## src/rtl/serial_sub_pkg.sv

```systemverilog
// Shared types and sizing helpers for the bit-serial subtractor.
// State encoding is fixed here so the controller and any debug logic agree.
package serial_sub_pkg;

  typedef enum logic [1:0] {
    IDLE  = 2'd0,
    SHIFT = 2'd1,
    DONE  = 2'd2
  } state_e;

  // Counter must reach WIDTH-1; one spare code keeps the compare simple.
  function automatic int cnt_width(input int w);
    return $clog2(w + 1);
  endfunction

endpackage

```

## src/rtl/full_sub_bit.sv

```systemverilog
// 1-bit full subtractor cell: d = x - y - z, bo = borrow out.
// Combinational, zero latency, no flow control.
module full_sub_bit (
  input  logic x,
  input  logic y,
  input  logic z,
  output logic d,
  output logic bo
);

  assign d  = x ^ y ^ z;
  assign bo = (~x & y) | (~(x ^ y) & z);

endmodule

```

## src/rtl/serial_sub_ctrl.sv

```systemverilog
// Bit-serial a - b - bin over WIDTH bits, LSB first, through one shared cell.
// Latency WIDTH+1 cycles from start to done; start is ignored while busy.
module serial_sub_ctrl
  import serial_sub_pkg::*;
#(
  parameter int WIDTH = 8
) (
  input  logic             clk,
  input  logic             rst_n,
  input  logic             start,
  input  logic [WIDTH-1:0] a,
  input  logic [WIDTH-1:0] b,
  input  logic             bin,
  output logic             busy,
  output logic             done,
  output logic [WIDTH-1:0] diff,
  output logic             borrow_out
);

  localparam int CW = cnt_width(WIDTH);

  state_e           state, state_nxt;
  logic [WIDTH-1:0] sa, sb, sd;
  logic             br;
  logic [CW-1:0]    count;
  logic             cell_d, cell_bo;
  logic             load, last;

  full_sub_bit u_cell (
    .x  (sa[0]),
    .y  (sb[0]),
    .z  (br),
    .d  (cell_d),
    .bo (cell_bo)
  );

  always_ff @(posedge clk or negedge rst_n) begin
    if (!rst_n) state <= IDLE;
    else        state <= state_nxt;
  end

  // DONE accepts start just like IDLE so operations can run back to back.
  always_comb begin
    state_nxt = state;
    busy      = 1'b0;
    done      = 1'b0;
    load      = 1'b0;
    last      = 1'b0;
    case (state)
      IDLE: begin
        if (start) begin
          load      = 1'b1;
          state_nxt = SHIFT;
        end
      end
      SHIFT: begin
        busy = 1'b1;
        if (count == CW'(WIDTH - 1)) begin
          last      = 1'b1;
          state_nxt = DONE;
        end
      end
      DONE: begin
        done      = 1'b1;
        state_nxt = IDLE;
        if (start) begin
          load      = 1'b1;
          state_nxt = SHIFT;
        end
      end
      default: state_nxt = IDLE;
    endcase
  end

  always_ff @(posedge clk or negedge rst_n) begin
    if (!rst_n) begin
      sa         <= '0;
      sb         <= '0;
      sd         <= '0;
      br         <= 1'b0;
      count      <= '0;
      diff       <= '0;
      borrow_out <= 1'b0;
    end else if (load) begin
      sa    <= a;
      sb    <= b;
      br    <= bin;
      sd    <= '0;
      count <= '0;
    end else if (state == SHIFT) begin
      sa    <= sa >> 1;
      sb    <= sb >> 1;
      sd    <= {cell_d, sd[WIDTH-1:1]};
      br    <= cell_bo;
      count <= count + CW'(1);
      // Result registers only move on the final bit so they hold across later runs.
      if (last) begin
        diff       <= {cell_d, sd[WIDTH-1:1]};
        borrow_out <= cell_bo;
      end
    end
  end

endmodule

```

## config.mk

```make
export PLATFORM = asap7
export DESIGN_NAME = serial_sub_ctrl
export DESIGN_NICKNAME = d
export VERILOG_FILES = /design/src/rtl/serial_sub_pkg.sv /design/src/rtl/full_sub_bit.sv /design/src/rtl/serial_sub_ctrl.sv
export SDC_FILE = /design/constraint.sdc
export NUM_CORES = 1
export LEC_CHECK = 0
export BUFFER_PORTS_ARGS = -buffer_cell BUFx2_ASAP7_75t_R
export CORE_AREA = 3 3 11.2 14.6
export CORNER = BC
export CTS_BUF_LIST = BUFx16f_ASAP7_75t_R
export CTS_CLUSTER_SIZE = 12
export DETAILED_ROUTE_END_ITERATION = 8
export DIE_AREA = 0 0 14.2 17.6
export GPL_TIMING_DRIVEN = 0
export PLACE_DENSITY = 0.55
export SYNTH_ARGS = -nofsm -noshare
export SYNTH_HDL_FRONTEND = slang
export SYNTH_SLANG_ARGS = --single-unit
```

## constraint.sdc

```tcl
# times in ps, capacitances in fF
create_clock -name clk -period 400 [get_ports clk]
set_input_delay 40 -clock clk [delete_from_list [all_inputs] [get_ports clk]]
set_output_delay 40 -clock clk [all_outputs]
set_load 3 [all_outputs]
```

Word level (Yosys, flattened, before mapping)
Cells that the tools add are included.
- flip-flop bits (word level): 40
- input port bits: 20
- output and inout port bits: 11
- add/sub/neg operators: 1
- equal/unequal tests: 5
- multiplexer cells: 20
- bitwise gates (word level): 8
- reduce and logical (&&, ||, !) cells: 5
- operators by type and width (kind ; count):
    $mux W8 ; 6
    $mux W1 ; 9
    $mux W4 ; 2
    $pmux W2 S3 ; 1
    $add A4 B1 Y4 const B ; 1
    $eq A4 B3 Y1 const B ; 1
    $mux W2 ; 2
    $ne A2 B2 Y1 const B ; 2
    $not A1 Y1 ; 3
    $reduce_and A3 Y1 ; 1
    $and A1 B1 Y1 ; 2
    $eq A2 B1 Y1 const B ; 1
    $eq A2 B2 Y1 const B ; 1
    $logic_not A2 Y1 ; 1
    $reduce_and A2 Y1 ; 1
    $reduce_bool A2 Y1 ; 1
    $reduce_or A2 Y1 ; 1
    $xor A1 B1 Y1 ; 2
    $or A1 B1 Y1 ; 1

Logic depth before layout (Yosys ltp)
- depth in word-level cells: 6
- gate-level depth with buffers: 5
- gate-level depth less buffers: 5

Hierarchy
Synthesis repeated with hierarchy kept, for this count alone.
- cells, all modules: 191
- area, all modules: 29.991 µm²
- modules (own cells, without submodules) (module ; instances ; cells each ; area each (µm²) ; seq. area each (µm²)):
    serial_sub_ctrl ; 1 ; 188 ; 29.641 ; 14.784
    full_sub_bit ; 1 ; 3 ; 0.350 ; 0.000

Worst setup path before layout
Ideal clock, no wire load.
- kind: register to output
- start: reg state[0]
- end: out done
- data arrival time: 117.7 ps
- data required time: 360.0 ps
- setup slack: 242.3 ps
- stages on the path, launching flop included: 4
- path through: DFFASRHQNx1 BUFx4f BUFx2 AND2x2
- longest elaborated chain between the ends: 2
- RTL lines (element ; line ; source):
    from (decl) ; serial_sub_ctrl.sv:22 ; state_e state, state_nxt;
    from (signal assigned) ; serial_sub_ctrl.sv:39 ; else state <= state_nxt;
    $eq A2 B2 Y1 ; serial_sub_ctrl.sv:49 ; case (state)
    $mux W1 ; serial_sub_ctrl.sv:49 ;
    to (decl) ; serial_sub_ctrl.sv:15 ; output logic done,
Every way passes these cells.

Final worst setup path
Same ends and word-level chain as after synthesis.

==> summary.md <==
| Metric | Value |
|---|---|
| H-tree Lvls | `2` |
| Cell Chain, Critical Path | `BUFx4f -> BUFx2 -> AND2x2 -> BUFx2` |
| Hold buffers post-CTS | `0` |
| Top cell by count, worst path | `BUFx2` |
| Grt M2 use | `6.26%` |
| Syn-to-layout area delta | `26.9%` |
| Worst reg2reg path depth | `4` |
| Die Ht | `17.6 um` |
| Actual slew at the worst max-slew pin | `132 ps` |
| Root Driver | `BUFx16f` |
| Sum Neg Setup Slack | `0 ps` |
| Seq cells post-synth | `39` |
| First-pass GRT wire length | `1000 um` |
| Worst endpoint required time | `360 ps` |
| IO Count | `31` |
| Port Buffers | `30` |
| CP Data Arrival Time | `172 ps` |
| RD Place Congestion | `0.526` |
| Setup Crit Path Kind | `reg -> out` |
| Pwr Density | `23600 nW/um2` |
| # clock sinks | `39` |
| Die area | `250 um2` |
| DR WL/cell | `1.84 um` |
| Share of layout cells above drive strength 1 | `31.9%` |
| Routing usage on M3 | `6.73%` |
| Tmin final | `212 ps` |
| Clock network power share | `19.7%` |
| M4 Use GR | `0.930%` |
| Clock buffer depth | `2` |
| Sequential-to-total area share from yosys stat | `49.4%` |
| CP max stage delay | `53 ps` |
| Max_slew headroom | `58.8%` |
| Crit path launch type | `flip-flop` |
| Final hold vios | `0` |
| Vias per cell | `5.80` |
| DP HPWL | `508 um` |
| Hold path startpoint | `a[7]` |
| Total Power | `895 uW` |
| Slew Limit Fails | `0` |
| Leakage | `0.0169 uW` |
| Total GRT Usage | `3.23%` |
| Clk slew on worst S/H paths | `9 ps` |
| Share of power burned in registers | `31.8%` |
| Combinational Power Share | `48.6%` |
| Switching share of power | `34.9%` |
| Most frequent cells in the layout | `BUFx2, DFFASRHQNx1, TIEHIx1, INVx1, AND3x1` |
| CP Max Fanout | `10` |
| Slowest cell on crit path | `DFFASRHQNx1` |
| Int Power | `583 uW` |
| Detailed-route via count | `2053` |
| Final Non-Filler Cells | `354` |
| Largest net degree at the start of global routing | `40` |
| Post-Synthesis Cell Area | `29.9 um2` |
| Starting density of the core | `32.4%` |
| Endpoints failing setup | `0` |
| Syn avg cell area | `0.154 um2` |
| Postcts setup bufs | `0` |
| Post-CTS resize count | `0` |
| Worst setup margin | `188 ps` |
| Antenna fix cells | `0` |
| Reg-to-Reg End | `sa[2]` |
| CP endpoint kind | `output pin` |
| Period utilization | `53.1%` |
| Max-cap viol count | `0` |
| Initial DRC count | `41` |
| Die width | `14.2 um` |
| Fill cells | `478` |
| Post-DRT Antenna Nets | `0` |
| Buf/Inv on CP | `3` |
| CP top delay family | `buffers and inverters` |
| Reg2reg start | `state[0]` |
| Hold EP | `sa[7]` |
| Final WL | `650 um` |
| NetSw | `313 uW` |
| CTS tree | `built` |
| Vias in the first global route | `1943` |
| Num CTS Buffers | `5` |
| DRC | `0` |
| Global route hottest layer | `M3` |
| Drt first pass iters | `3` |
| Hold path cells | `3` |
| Pre-CTS setup slack | `221 ps` |
| Synthesized netlist cell count | `194` |
| Cells after DPL | `346` |
| Number of core rows | `42` |
| Core ar. | `92.5 um2` |
| Max Freq | `4710 MHz` |
| Status | `finished, final reports clean` |
| Layout Nets | `290` |
| Most common cell after layout, fill and taps aside | `BUFx2` |
| Final hold slack | `23.0 ps` |
| Ys Warns | `1` |
| Post-synthesis cell type count | `27` |
| Grt ovf | `0` |
| Cell depth of the worst setup path | `4` |
| Critical Path Start | `state[0]` |
| Worst min-delay path category | `in -> reg` |
| RSZ-0062 raised after global routing | `no` |
| R2R setup slack | `238 ps` |
| Worst Skew | `2.29 ps` |
| Worst skew pair latency | `32 ps` |
| Peak VDD IR | `4.39 mV` |
## layer usage
metal / up-vias / routed length (um) / part of all wire [%]
M1: 784 / - / -
M6: 0 / 0 / 0
M3: 82 / 341 / 52
M7: - / 0 / 0
M5: 0 / 44 / 6.8
M4: 40 / 33 / 5.1
M2: 1147 / 230 / 35
## worst max-delay path by stage
stage               endpoint
detailed placement      done
global placement        done
finish                  done
CTS                     done
floorplan               done
global route            done
## cells in the mapped netlist
cell,n,area (um2)
AND2x2,4,0.350
AND3x1,17,1.49
AND5x2,1,0.292
AO21x1,12,1.05
AO221x1,5,0.729
AO31x2,11,2.57
AO32x1,8,0.933
AOI211x1,2,0.350
BUFx2,12,0.875
BUFx3,2,0.175
BUFx4f,1,0.117
BUFx6f,2,0.292
DFFASRHQNx1,39,14.8
FAx1,1,0.204
INVx1,36,1.57
INVx2,1,0.0583
INVx3,1,0.0729
NAND2x2,1,0.146
NOR2x1,2,0.175
OA21x2,10,1.02
OA31x2,1,0.219
OAI21x1,1,0.117
OR2x2,1,0.0875
OR3x1,12,1.05
OR3x4,1,0.131
OR5x1,9,1.05
TIEHIx1,1,0.0437
## power groups by stage
stage | combinational, uW | clock (uW) | sequential [uW]
final | 435 | 176 | 284
after global routing | 456 | 183 | 288
after CTS | 439 | 177 | 285
after detailed placement | 437 | 0 | 287
after global placement | 435 | 0 | 286
after floorplan | 369 | 0 | 284
## tightest hold or removal path, cell delays in order
cell	delay, ps
BUFx2	11
NOR2x1	8
AOI211x1	8
## area by class of cell
type	instances	area, um2	area share [%]
tap	84	2.45	6.44
clock buffer	5	1.60	4.22
multi-input combinational	99	12.0	31.5
inverter	38	1.71	4.49
tie	39	1.71	4.49
buffer	17	1.46	3.84
timing repair buffer	30	2.19	5.75
clock inverter	3	0.160	0.422
sequential	39	14.8	38.9
## through the flow
stage                     utilization (%)  cell area (um2)
after CTS                            41.1             38.0
after detailed placement             39.2             36.2
after floorplan                         -             31.6
after global routing                 41.1             38.0
after global placement               39.2             36.2
final                                41.1             38.0
## state kept, by name, indices dropped and copies added (netlist names)
signal	count
br	1
count	4
borrow_out	1
state	2
sd	7
sa	8
sb	8
diff	8
## cell families after synthesis
logic type / after synthesis / share of synthesized area, %
AOI/OAI and AO/OA: 50 / 23.3
DFF: 39 / 49.4
buffers and inverters: 55 / 10.6
adders and majority gates: 1 / 0.682
other: 1 / 0.146
and+or+nand+nor: 48 / 15.9
Note: power is estimated with default switching activity, not from simulation.
